### src/rtl/serial_addsub_unit_if.sv
// Operand/result handshake bundle for the digit-serial add/subtract unit.
// The master side supplies operands and consumes results; the slave side is
// the arithmetic unit itself.
interface serial_addsub_unit_if #(
  parameter int WIDTH = 6
);
  logic             in_valid;
  logic             in_ready;
  logic [WIDTH-1:0] in_a;
  logic [WIDTH-1:0] in_b;
  logic             in_sub;
  logic             out_valid;
  logic             out_ready;
  logic [WIDTH-1:0] out_result;
  logic             out_overflow;
  logic             out_carry;

  modport master (
    output in_valid, in_a, in_b, in_sub, out_ready,
    input  in_ready, out_valid, out_result, out_overflow, out_carry
  );

  modport slave (
    input  in_valid, in_a, in_b, in_sub, out_ready,
    output in_ready, out_valid, out_result, out_overflow, out_carry
  );
endinterface

### src/rtl/serial_addsub_unit.sv
// Digit-serial signed add/subtract unit.
// Operands are captured in IDLE, consumed DIGIT bits per cycle in RUN (LSB
// digit first) and the result is presented in DONE until the consumer takes it.
// Subtraction is A + ~B + 1: B is inverted on capture and the initial carry
// is set to 1.
module serial_addsub_unit #(
  parameter int WIDTH = 6,
  parameter int DIGIT = 2
) (
  input logic                clk,
  input logic                rst_n,
  serial_addsub_unit_if.slave bus
);

  localparam int STEPS = WIDTH / DIGIT;
  localparam int CW    = (STEPS > 1) ? $clog2(STEPS) : 1;

  // Refuse to elaborate when the digit does not tile the word exactly.
  generate
    if ((DIGIT < 1) || ((WIDTH % DIGIT) != 0)) begin : g_bad_digit
      $fatal(1, "serial_addsub_unit: DIGIT must divide WIDTH");
    end
  endgenerate

  typedef enum logic [1:0] {
    IDLE = 2'd0,
    RUN  = 2'd1,
    DONE = 2'd2
  } state_t;

  state_t           state_reg;
  state_t           state_next;
  logic [WIDTH-1:0] a_reg;
  logic [WIDTH-1:0] b_reg;
  logic             carry_reg;
  logic [CW-1:0]    count_reg;
  logic [WIDTH-1:0] result_reg;
  logic             overflow_reg;
  logic             cout_reg;

  logic             accept;
  logic             ready;
  logic             valid;
  logic             last_step;
  logic [DIGIT:0]   digit_sum;
  logic             digit_overflow;
  logic [WIDTH-1:0] result_shifted;

  assign last_step = (count_reg == CW'(STEPS - 1));

  // One digit of the ripple: low digit of A and B plus the running carry.
  assign digit_sum = {1'b0, a_reg[DIGIT-1:0]} + {1'b0, b_reg[DIGIT-1:0]}
                   + (DIGIT + 1)'(carry_reg);

  // Carry into the digit MSB is a ^ b ^ sum at that bit; XOR with carry out
  // gives signed overflow when this is the top digit of the word.
  assign digit_overflow = a_reg[DIGIT-1] ^ b_reg[DIGIT-1]
                        ^ digit_sum[DIGIT-1] ^ digit_sum[DIGIT];

  // New digit enters at the MSB end so the LSB digit lands at bit 0 last.
  generate
    if (DIGIT == WIDTH) begin : g_full_digit
      assign result_shifted = digit_sum[DIGIT-1:0];
    end else begin : g_part_digit
      assign result_shifted = {digit_sum[DIGIT-1:0], result_reg[WIDTH-1:DIGIT]};
    end
  endgenerate

  // State register.
  always_ff @(posedge clk or negedge rst_n) begin
    if (!rst_n) begin
      state_reg <= IDLE;
    end else begin
      state_reg <= state_next;
    end
  end

  // Next-state and handshake outputs.
  always_comb begin
    state_next = state_reg;
    ready      = 1'b0;
    valid      = 1'b0;
    accept     = 1'b0;
    case (state_reg)
      IDLE: begin
        ready = 1'b1;
        if (bus.in_valid) begin
          accept     = 1'b1;
          state_next = RUN;
        end
      end
      RUN: begin
        if (last_step) begin
          state_next = DONE;
        end
      end
      DONE: begin
        valid = 1'b1;
        if (bus.out_ready) begin
          state_next = IDLE;
        end
      end
      default: state_next = IDLE;
    endcase
  end

  // Operand capture, digit shifting and result/flag accumulation.
  always_ff @(posedge clk or negedge rst_n) begin
    if (!rst_n) begin
      a_reg        <= '0;
      b_reg        <= '0;
      carry_reg    <= 1'b0;
      count_reg    <= '0;
      result_reg   <= '0;
      overflow_reg <= 1'b0;
      cout_reg     <= 1'b0;
    end else if (accept) begin
      a_reg     <= bus.in_a;
      b_reg     <= bus.in_sub ? ~bus.in_b : bus.in_b;
      carry_reg <= bus.in_sub;
      count_reg <= '0;
    end else if (state_reg == RUN) begin
      a_reg      <= a_reg >> DIGIT;
      b_reg      <= b_reg >> DIGIT;
      carry_reg  <= digit_sum[DIGIT];
      result_reg <= result_shifted;
      if (last_step) begin
        overflow_reg <= digit_overflow;
        cout_reg     <= digit_sum[DIGIT];
      end else begin
        count_reg <= count_reg + CW'(1);
      end
    end
  end

  assign bus.in_ready     = ready;
  assign bus.out_valid    = valid;
  assign bus.out_result   = result_reg;
  assign bus.out_overflow = overflow_reg;
  assign bus.out_carry    = cout_reg;

endmodule
### src/flat_wrapper.sv
// flat-port wrapper written by rule: the top's interface ports become plain ports
module serial_addsub_unit_flat 
#(
  parameter int WIDTH = 6,
  parameter int DIGIT = 2
)
  (clk, rst_n, bus_in_valid, bus_in_a, bus_in_b, bus_in_sub, bus_out_ready, bus_in_ready, bus_out_valid, bus_out_result, bus_out_overflow, bus_out_carry);
  serial_addsub_unit_if #(.WIDTH(WIDTH)) bus_i ();
  input logic clk;
  input logic rst_n;
  input wire logic [$bits(bus_i.in_valid)-1:0] bus_in_valid;
  input wire logic [$bits(bus_i.in_a)-1:0] bus_in_a;
  input wire logic [$bits(bus_i.in_b)-1:0] bus_in_b;
  input wire logic [$bits(bus_i.in_sub)-1:0] bus_in_sub;
  input wire logic [$bits(bus_i.out_ready)-1:0] bus_out_ready;
  output wire logic [$bits(bus_i.in_ready)-1:0] bus_in_ready;
  output wire logic [$bits(bus_i.out_valid)-1:0] bus_out_valid;
  output wire logic [$bits(bus_i.out_result)-1:0] bus_out_result;
  output wire logic [$bits(bus_i.out_overflow)-1:0] bus_out_overflow;
  output wire logic [$bits(bus_i.out_carry)-1:0] bus_out_carry;
  assign bus_i.in_valid = bus_in_valid;
  assign bus_i.in_a = bus_in_a;
  assign bus_i.in_b = bus_in_b;
  assign bus_i.in_sub = bus_in_sub;
  assign bus_i.out_ready = bus_out_ready;
  assign bus_in_ready = bus_i.in_ready;
  assign bus_out_valid = bus_i.out_valid;
  assign bus_out_result = bus_i.out_result;
  assign bus_out_overflow = bus_i.out_overflow;
  assign bus_out_carry = bus_i.out_carry;
  serial_addsub_unit #(.WIDTH(WIDTH), .DIGIT(DIGIT)) u_core (.clk(clk), .rst_n(rst_n), .bus(bus_i));
endmodule
### config.mk
export PLATFORM = asap7
export DESIGN_NAME = serial_addsub_unit_flat
export DESIGN_NICKNAME = d
export VERILOG_FILES = /design/src/rtl/serial_addsub_unit_if.sv /design/src/rtl/serial_addsub_unit.sv /design/src/flat_wrapper.sv
export SDC_FILE = /design/constraint.sdc
export NUM_CORES = 1
export LEC_CHECK = 0
export BUFFER_PORTS_ARGS = -buffer_cell BUFx4_ASAP7_75t_R
export CAP_MARGIN = 10
export CELL_PAD_IN_SITES_DETAIL_PLACEMENT = 1
export CELL_PAD_IN_SITES_GLOBAL_PLACEMENT = 1
export CORE_MARGIN = 1.5
export CORE_UTILIZATION = 50
export CORNER = BC
export CTS_BUF_LIST = BUFx4_ASAP7_75t_R
export DETAILED_ROUTE_END_ITERATION = 8
export PLACE_DENSITY_LB_ADDON = 0.1
export SLEW_MARGIN = 20
export SYNTH_ARGS = -nofsm -noshare
export SYNTH_HDL_FRONTEND = slang
export SYNTH_SLANG_ARGS = --single-unit
### constraint.sdc
# times in ps, capacitances in fF
create_clock -name clk -period 500 [get_ports clk]
set_input_delay 125 -clock clk [delete_from_list [all_inputs] [get_ports clk]]
set_output_delay 125 -clock clk [all_outputs]
set_load 0.5 [all_outputs]
### asap7_excerpts/config.mk
# Excerpt of asap7/config.mk
# A value set with ?= is a default, which the design's own settings replace.
export DONT_USE_CELLS          = *x1p*_ASAP7* *xp*_ASAP7*
export DONT_USE_CELLS          += SDF* ICG*
export PLACE_DENSITY ?= 0.60
export MIN_ROUTING_LAYER       ?= M2
export MIN_CLK_ROUTING_LAYER   ?= M4
export MAX_ROUTING_LAYER       ?= M7
### asap7_excerpts/tech.lef
# Excerpt of asap7/lef/asap7_tech_1x_201209.lef
LAYER M2
  TYPE ROUTING ;
  DIRECTION HORIZONTAL ;
  WIDTH 0.018 ;
  PITCH 0.045 0.036 ;
END M2
LAYER M3
  TYPE ROUTING ;
  DIRECTION VERTICAL ;
  PITCH 0.036 ;
  WIDTH 0.018 ;
END M3
LAYER M4
  TYPE ROUTING ;
  DIRECTION HORIZONTAL ;
  PITCH 0.048 ;
  WIDTH 0.024 ;
END M4
LAYER M5
  TYPE ROUTING ;
  DIRECTION VERTICAL ;
  PITCH 0.048 ;
  WIDTH 0.024 ;
END M5
LAYER M6
  TYPE ROUTING ;
  DIRECTION HORIZONTAL ;
  PITCH 0.064 ;
  WIDTH 0.032 ;
END M6
LAYER M7
  TYPE ROUTING ;
  DIRECTION VERTICAL ;
  PITCH 0.064 ;
  WIDTH 0.032 ;
  TYPE ROUTING ;
  DIRECTION VERTICAL ;
END M7
# Excerpt of asap7/lef/asap7sc7p5t_28_R_1x_220121a.lef
SITE asap7sc7p5t
  CLASS CORE ;
  SIZE 0.054 BY 0.270 ;
END asap7sc7p5t
### asap7_excerpts/setRC.tcl
# Excerpt of asap7/setRC.tcl
# kohm/um and fF/um, for estimates until the routed wires are extracted.
set_layer_rc -layer M2 -resistance 4.62311E-02 -capacitance 1.84542E-01
set_layer_rc -layer M3 -resistance 3.63251E-02 -capacitance 1.53955E-01
set_layer_rc -layer M4 -resistance 2.03083E-02 -capacitance 1.89434E-01
set_layer_rc -layer M5 -resistance 1.93005E-02 -capacitance 1.71593E-01
set_layer_rc -layer M6 -resistance 1.18619E-02 -capacitance 1.76146E-01
set_layer_rc -layer M7 -resistance 1.25311E-02 -capacitance 1.47030E-01
set_wire_rc -signal -resistance 3.23151E-02 -capacitance 1.73323E-01
set_wire_rc -clock -resistance 5.13971E-02 -capacitance 1.44549E-01
### asap7_excerpts/cells.lib
/* Parts of the Liberty data used for synthesis and timing (excerpt, values as in the source).
   Cells: for some kinds of gate, the type with the most total area after synthesis. It also covers
   part of the worst setup path after layout. Some of that path's arcs have their delay table, in
   full. Units and nominal conditions, the same in each file, are given once. Other cells,
   attributes and tables are omitted. */
/* asap7/lib/NLDM/asap7sc7p5t_AO_RVT_FF_nldm_211120.lib.gz */
library (asap7sc7p5t_AO_RVT_FF_nldm_211120) {
  delay_model : table_lookup;
  capacitive_load_unit (1,ff);
  leakage_power_unit : "1pW";
  time_unit : "1ps";
  voltage_unit : "1V";
  nom_temperature : 0;
  nom_voltage : 0.77;
  operating_conditions (PVT_0P77V_0C) {
    process : 1;
    temperature : 0;
    voltage : 0.77;
  }
  cell (AO21x1_ASAP7_75t_R) {
    area : 0.08748;
    leakage_power () {
      value : 82.0151;
    }
    pin (Y) {
      direction : output;
      function : "(A1 * A2) + (B)";
      max_capacitance : 46.08;
    }
    pin (A1) {
      direction : input;
      capacitance : 0.620008;
      rise_capacitance : 0.620008;
      fall_capacitance : 0.611597;
    }
    pin (A2) {
      direction : input;
      capacitance : 0.634173;
      rise_capacitance : 0.634173;
      fall_capacitance : 0.634001;
    }
    pin (B) {
      direction : input;
      capacitance : 0.634463;
      rise_capacitance : 0.626818;
      fall_capacitance : 0.634463;
    }
  }
}
/* asap7/lib/NLDM/asap7sc7p5t_INVBUF_RVT_FF_nldm_220122.lib.gz */
library (asap7sc7p5t_INVBUF_RVT_FF_nldm_211120) {
  lu_table_template (delay_template_7x7_x1) {
    variable_1 : input_net_transition;
    variable_2 : total_output_net_capacitance;
  }
  cell (INVx1_ASAP7_75t_R) {
    area : 0.04374;
    leakage_power () {
      value : 32.6162;
    }
    pin (Y) {
      direction : output;
      function : "!A";
      max_capacitance : 46.08;
      timing () {
        related_pin : "A";
        timing_sense : negative_unate;
        timing_type : combinational;
        cell_fall (delay_template_7x7_x1) {
          index_1 ("5, 10, 20, 40, 80, 160, 320");
          index_2 ("0.72, 1.44, 2.88, 5.76, 11.52, 23.04, 46.08");
          values ( \
            "4.69356, 6.37879, 9.72935, 16.3992, 29.7051, 56.2699, 109.458", \
            "5.91043, 7.93671, 11.3697, 17.9746, 31.2557, 57.8164, 110.967", \
            "7.4414, 10.1602, 14.3589, 21.2492, 34.4354, 61.0358, 114.182", \
            "9.35102, 13.0167, 18.6943, 27.2499, 40.9069, 67.4718, 120.526", \
            "11.6061, 16.525, 24.021, 35.6269, 53.035, 80.1167, 133.667", \
            "14.0438, 20.6049, 30.6629, 45.8437, 69.4384, 104.651, 159.314", \
            "15.9662, 24.7547, 38.2493, 58.9832, 90.5531, 137.12, 207.424" \
          );
        }
      }
    }
    pin (A) {
      direction : input;
      capacitance : 0.683716;
      rise_capacitance : 0.683678;
      fall_capacitance : 0.683716;
    }
  }
}
/* asap7/lib/NLDM/asap7sc7p5t_SIMPLE_RVT_FF_nldm_211120.lib.gz */
library (asap7sc7p5t_SIMPLE_RVT_FF_nldm_250407) {
  lu_table_template (delay_template_7x7) {
    variable_1 : input_net_transition;
    variable_2 : total_output_net_capacitance;
  }
  cell (AND2x2_ASAP7_75t_R) {
    area : 0.08748;
    pin (Y) {
      direction : output;
      function : "(A * B)";
      max_capacitance : 92.16;
      timing () {
        related_pin : "A";
        timing_sense : positive_unate;
        timing_type : combinational;
        cell_fall (delay_template_7x7) {
          index_1 ("5, 10, 20, 40, 80, 160, 320");
          index_2 ("1.44, 2.88, 5.76, 11.52, 23.04, 46.08, 92.16");
          values ( \
            "14.7889, 17.0451, 20.8803, 27.86, 41.3652, 68.1907, 121.715", \
            "16.4898, 18.7461, 22.5859, 29.5735, 43.0813, 69.8785, 123.438", \
            "19.8157, 22.0731, 25.917, 32.9184, 46.4411, 73.2667, 126.787", \
            "25.0816, 27.4386, 31.3662, 38.4146, 51.9648, 78.7589, 132.277", \
            "32.54, 35.0937, 39.1746, 46.3279, 59.9448, 86.7175, 140.217", \
            "43.3031, 46.1448, 50.5439, 57.8752, 71.442, 98.2539, 151.8", \
            "59.4116, 62.6412, 67.507, 75.2738, 89.032, 115.719, 169.205" \
          );
        }
      }
    }
    pin (A) {
      direction : input;
      capacitance : 0.565527;
      rise_capacitance : 0.565527;
      fall_capacitance : 0.554236;
    }
    pin (B) {
      direction : input;
      capacitance : 0.577011;
      rise_capacitance : 0.576139;
      fall_capacitance : 0.577011;
    }
  }
  cell (XOR2x2_ASAP7_75t_R) {
    area : 0.16038;
    cell_leakage_power : 157.72;
    leakage_power () {
      value : 157.72;
    }
    pin (Y) {
      direction : output;
      function : "(A * !B) + (!A * B)";
      max_capacitance : 92.16;
    }
    pin (A) {
      direction : input;
      capacitance : 0.995826;
      rise_capacitance : 0.918719;
      fall_capacitance : 0.995826;
    }
    pin (B) {
      direction : input;
      capacitance : 1.08174;
      rise_capacitance : 1.08174;
      fall_capacitance : 1.0752;
    }
  }
}
/* asap7/lib/NLDM/asap7sc7p5t_SEQ_RVT_FF_nldm_220123.lib */
library (asap7sc7p5t_SEQ_RVT_FF_nldm_220123) {
  lu_table_template (delay_template_7x7) {
    variable_1 : input_net_transition;
    variable_2 : total_output_net_capacitance;
  }
  cell (DFFASRHQNx1_ASAP7_75t_R) {
    area : 0.37908;
    leakage_power () {
      value : 190.671;
    }
    pin (QN) {
      direction : output;
      function : "IQN";
      max_capacitance : 46.08;
      timing () {
        related_pin : "CLK";
        timing_sense : non_unate;
        timing_type : rising_edge;
        cell_rise (delay_template_7x7) {
          index_1 ("5, 10, 20, 40, 80, 160, 320");
          index_2 ("0.72, 1.44, 2.88, 5.76, 11.52, 23.04, 46.08");
          values ( \
            "36.9439, 40.4758, 46.3054, 55.9834, 72.4464, 103.23, 163.707", \
            "38.459, 42.001, 47.8334, 57.5094, 74.0094, 104.727, 165.441", \
            "41.1668, 44.7092, 50.5411, 60.2201, 76.7139, 107.432, 168.159", \
            "45.1073, 48.6359, 54.4694, 64.1477, 80.6348, 111.372, 172.001", \
            "50.24, 53.786, 59.6159, 69.2883, 85.7843, 116.456, 177.253", \
            "56.9003, 60.432, 66.263, 75.9417, 92.3965, 123.158, 183.723", \
            "64.9872, 68.507, 74.3301, 83.9773, 100.474, 131.281, 191.669" \
          );
        }
      }
    }
    pin (CLK) {
      direction : input;
      capacitance : 0.503152;
      rise_capacitance : 0.503152;
      fall_capacitance : 0.502958;
    }
    pin (D) {
      direction : input;
      capacitance : 0.623429;
      rise_capacitance : 0.623429;
      fall_capacitance : 0.620511;
    }
    pin (RESETN) {
      direction : input;
      capacitance : 0.802909;
      rise_capacitance : 0.802909;
      fall_capacitance : 0.800303;
    }
    pin (SETN) {
      direction : input;
      capacitance : 1.16446;
      rise_capacitance : 1.16211;
      fall_capacitance : 1.16446;
    }
    ff (IQN,IQNN) {
      clear : "!SETN";
      clocked_on : "CLK";
      next_state : "!D";
      preset : "!RESETN";
    }
  }
}
After elaboration in Yosys (flattened, before gate mapping)
Cells that the tools add are included.
{ "classes": {"muxes": 18, "bitwise_logic": 5, "n_eq_ne": 7, "addsub": 3, "n_reduce_logical": 6} }
{ "op_table": {"columns": ["op", "count"], "rows": [
  ["6-bit two-way mux", 5],
  ["2-bit two-way mux", 6],
  ["1-bit two-way mux", 6],
  ["6-bit NOT", 1],
  ["2-bit case mux with 3 select lines", 1],
  ["3-bit AND reduction", 2],
  ["2-bit equality test (second input constant)", 2],
  ["2-bit by 1-bit != test with 1-bit output (second input constant)", 2],
  ["2-bit != test (second input constant)", 2],
  ["2-bit AND reduction", 2],
  ["2-bit by 2-bit adder with 3-bit output", 1],
  ["3-bit by 1-bit adder with 3-bit output", 1],
  ["1-bit bitwise XOR", 3],
  ["2-bit by 1-bit adder with 2-bit output (second input constant)", 1],
  ["2-bit by 1-bit equality test with 1-bit output (second input constant)", 1],
  ["2-bit zero test", 1],
  ["2-bit nonzero test", 1],
  ["1-bit NOT", 1]
]} }
{ "word_totals": {"elab_cells": 47, "regBits": 25, "output_inout_bits": 10, "inputBits": 17} }

Longest topological paths before layout
{ "logic_depth": {"depth_word": 4, "mapped_depth": 6, "ltp_nobuf": 6} }

Worst setup path after synthesis
OpenSTA, ideal clock, no wires.
{ "synth_timing": {"kind": "register to output", "startpoint": "register u_core.state_reg[1]", "endpoint": "output bus_out_valid", "t_arrival_ps": 102.1, "stages_incl_launch_ff": 4, "setup_slack_ps": 272.9, "required_time_ps": 375.0, "path_buffers": 1, "cell_sequence": "DFFASRHQNx1 > INVx1 > BUFx3 > AND2x2"} }
{ "synth_via": {"elab_chain_len": 2} }
{ "synth_lines": {"columns": ["item", "line_no", "rtl"], "rows": [
  ["start: declaration", "serial_addsub_unit.sv:31", "state_t state_reg;"],
  ["start signal: assignment", "serial_addsub_unit.sv:74", "state_reg <= state_next;"],
  ["2-bit equality test", "serial_addsub_unit.sv:84", "case (state_reg)"],
  ["1-bit two-way mux", "serial_addsub_unit.sv:84", null],
  ["end: declaration", "flat_wrapper.sv:17", "output wire logic [$bits(bus_i.out_valid)-1:0] bus_out_valid;"]
]} }
No other way between the ends.

Worst setup path after layout
Same ends and word-level chain as after synthesis.

Cells and area after synthesis, for the excerpt's cell types
{ "synth_cells_by_type": {"columns": ["cell_type", "count", "area_um2"], "rows": [
  ["DFFASRHQNx1", 25, 9.477],
  ["AO21x1", 13, 1.137],
  ["INVx1", 26, 1.137],
  ["XOR2x2", 7, 1.123],
  ["AND2x2", 2, 0.175],
  ["types not in the excerpt (21)", 59, 6.634],
  ["total", 132, 19.683]
]} }

Worst setup path after layout, arc by arc
With extracted wires. A load is pins plus wire; the timer also models wire resistance, so a delay can differ from the table's value at that load.
{ "layout_launch": {"kind": "register to output", "launch_clock_arrival_ps": 40.1} }
{ "layout_path_arcs": {"columns": ["cell_type", "pins", "edges", "wire_delay_in_ps", "input_slew_ps", "load_cap_fF", "arc_delay_ps", "t_out_ps"], "rows": [
  ["DFFASRHQNx1", "CLK->QN", "rise->rise", 0.0, 19.7, 19.13, 93.5, 133.6],
  ["INVx1", "A->Y", "rise->fall", 5.8, 129.7, 8.02, 49.8, 189.2],
  ["AND2x2", "A->Y", "fall->fall", 1.1, 70.0, 1.68, 31.1, 221.4],
  ["BUFx4", "A->Y", "fall->fall", 0.1, 10.1, 0.66, 18.5, 239.9]
]} }
{ "layout_path_end": {"t_arrival_ps": 240.0, "required_time_ps": 375.0, "setup_slack_ps": 135.0} }

==> results.txt <==
----------------------------------------------------
[Detailed routing]
  Total via count after detailed routing ... 1,346
  Number of DRC violations after detailed routing ... 0
  First-pass DRT Iterations ... 3
  Final WL ... 368 microns
  Count of antenna-violating nets left after detailed routing ... 0
  Vias per cell ... 6.06
  Drt initial violations ... 36
  DR WL/cell ... 1.66 microns

[Power and ir drop]
  Post-layout total power ... 451 uW
  P_leak ... around 12 nW
  IR drop worst, VDD ... 4.29 mV
  Pwr/cell area ... about 18,000 mW/mm^2

[Yosys]
  Post-synthesis instance total ... around 130
  Share of the yosys chip area belonging to registers ... roughly half
  Top area cells in the synthesized netlist ... DFFASRHQNx1 (48%), AO21x1 (5.8%), INVx1 (5.8%)
  Cell type with the largest total area after synthesis ... DFFASRHQNx1
  Yosys cell types ... 26
  Yosys warns ... 1
  Netlist Area Pre-Place ... 19.7 sq um
  Mean Syn Cell Area ... 0.149 sq um
  Yosys top cell area share ... between 40% and 50%
  Flip-flop and latch count after synthesis ... 25

[Setup path]
  Type of element capturing the critical path ... output port
  Startpoint of the worst register-to-register path ... u_core.state_reg[1]
  Cells along the critical path ... INVx1, AND2x2, BUFx4
  Longest individual stage delay on the worst path ... just over 90 ps
  FF-to-FF End ... u_core.b_reg[2]
  Worst reg-to-reg path cell count ... 3
  Data required time of the critical path ... 375 ps
  Launching element type of the critical path ... register
  Flop2flop setup slack ... 281 ps
  Kind of critical path ... reg -> out
  Crit path arrival time ... 240 ps
  Highest net fanout along the worst path ... 24
  Critical Path Slowest Stage Cell ... DFFASRHQNx1

[Clocking]
  Post-cts hold buffer count ... 0
  Number of H-tree branching levels ... 1
  CTS clock-pin slew for the worst setup and hold paths ... 20 ps
  CTS tree ... done
  Buffer type at the clock tree root ... BUFx4
  Number of resized instances in the post-cts repair step ... 0
  Number of buffers on the longest clock path ... 2
  Total clock buffers created by CTS ... 3
  Insertion delay of the later-clocked pin in the worst-skew pair ... approximately 40 ps
  Number of buffers inserted to repair setup after CTS ... 0
  Total clock sinks ... 25

[STA]
  Share of the clock period used by the worst path after layout ... 73.0%
  Final critical path time including I/O delays and setup ... 365 ps
  Clk_skew ... 2.39 ps
  Unrepaired setup endpoints after global routing ... false
  Final hold violations ... 0
  Minimum hold slack ... 49.1 ps
  Count of final max-slew check failures ... 0
  Max-Slew Margin vs Limit ... 59.3%
  Final setup viols ... 0
  Peak clock frequency supported by timing ... 2740 MHz
  Final sum of negative setup slack ... 0 ps
  Transition time at the pin with the least slew margin ... 130 ps

[Cells and area]
  Number of antenna diodes ... 0
  Area of all placed cells without fillers ... 24.4 sq um
  Most common library cell in the layout ignoring fill and taps ... BUFx4
  Fillers ... 291
  Layout Nets ... 198
  Share of post-route cells with drive strength above 1 ... 38.2%
  Relative area change from synthesis to final layout ... 23.9%
  Count of placed standard cells in the final layout, fillers left out ... 222
  Commonest non-fill, non-tap cells in the layout ... BUFx4 (30), INVx1 (26), DFFASRHQNx1 (25), TIEHIx1 (25), AO21x1 (13)

[Placed design]
  Cell area after placement ... 24.0 sq um
  Number of placed cells counting well taps ... 218
  Detailed-placement wirelength estimate ... roughly 270 microns
  RD Place Congestion ... ~0.47
  Number of buffers inserted by port buffering ... 26

[Floorplanning]
  Height of the die ... around 9 microns
  Die span in x ... between 9 and 10 microns
  Starting Density ... a little over half
  Core region area ... 36.9 sq um
  Area of the die ... around 86 sq um
  Rows ... 22
  Number of placed I/O pins ... 27

[Min path]
  Endpoint of the worst hold-timing path ... u_core.bus.out_overflow
  Class of the worst hold path ... reg -> reg
  Number of instances on the worst hold path ... 2
  Start point of the worst hold path ... u_core.bus.out_overflow

[Job]
  Number of max-cap violations ... 0

[Global route]
  Maximum number of pins on one net before global-route repair ... 26
  Number of global-route vias before repair ... roughly 1,300
  Remaining Overflow, GRT ... 0
  Total global-route track usage ... under 10%
  Wire length of the first global-routing pass ... 615 microns

[Run status]
  Result of the run ... finished, final reports clean

----------------------------------------------------
critical path, delay by kind of cell (launching register included):
kind                   cells  cell delay, ps
buffers and inverters      2              68
and+or+nand+nor            1              31
DFF                        1              94
kinds of logic after synthesis:
| kind of cell | after synthesis | share of synthesized area [%] |
|---|---|---|
| adders and majority gates | 2 | 2.07 |
| buffers and inverters | 35 | 9.56 |
| xor gates and xnor gates | 7 | 5.70 |
| other | 1 | 0.222 |
| DFF | 25 | 48.1 |
| and+or+nand+nor | 18 | 9.56 |
| AOI/OAI and AO/OA | 44 | 24.7 |
cell usage after synthesis (all sizes together):
library cell  instances
OR5                   2
OA211                 5
BUF                   8
TIEHI                 1
XOR2                  7
FA                    2
AO32                  7
AND2                  4
OR3                   2
AND3                  4
AO31                  3
NAND2                 1
OR4                   1
DFFASRHQN            25
OR2                   1
OA21                  9
AO21                 20
INV                  27
AND4                  2
NAND3                 1
metrics by stage:
| stage | util, % | setup WS [ps] |
|---|---|---|
| floorplan | - | 273 |
| global placement | 65.0 | 189 |
| detailed placement | 65.0 | 185 |
| CTS | 66.1 | 140 |
| global route | 66.1 | 126 |
| finish | 66.1 | 135 |
worst max-delay path by stage:
stage	from	end	slack, ps
6_report	u_core.state_reg[1]	bus_out_valid	135
2_1_floorplan	u_core.state_reg[1]	bus_out_valid	273
3_3_place_gp	u_core.state_reg[1]	bus_out_valid	189
5_1_grt	u_core.state_reg[1]	bus_out_valid	126
4_1_cts	u_core.state_reg[1]	bus_out_valid	140
3_5_place_dp	u_core.state_reg[1]	bus_out_valid	185
area by class of cell:
| cell class | instances | area, sq um | share of cell area, % |
|---|---|---|---|
| timing repair buffer | 26 | 2.65 | 10.9 |
| multi-input combinational | 71 | 8.28 | 34.0 |
| inverter | 27 | 1.20 | 4.90 |
| clock buffer | 4 | 0.408 | 1.67 |
| sequential | 25 | 9.48 | 38.9 |
| tap | 44 | 1.28 | 5.26 |
| tie | 25 | 1.09 | 4.48 |
power by group:
| part | switching, mW | internal, mW | total (mW) |
|---|---|---|---|
| clock | 0.0225 | 0.0192 | 0.0418 |
| sequential | 0.0356 | 0.131 | 0.166 |
| combinational | 0.0997 | 0.143 | 0.243 |
metal layers:
metal  vias up  global-route usage (%)  routed length [microns]
M7           -                       0                        0
M6           0                       0                        0
M5           0                    1.80                       10
M4          14                    2.20                       36
M3          84                    10.5                      183
M2         741                    11.8                      137
M1         507                       -                        -
(Power assumes the default switching activity.)
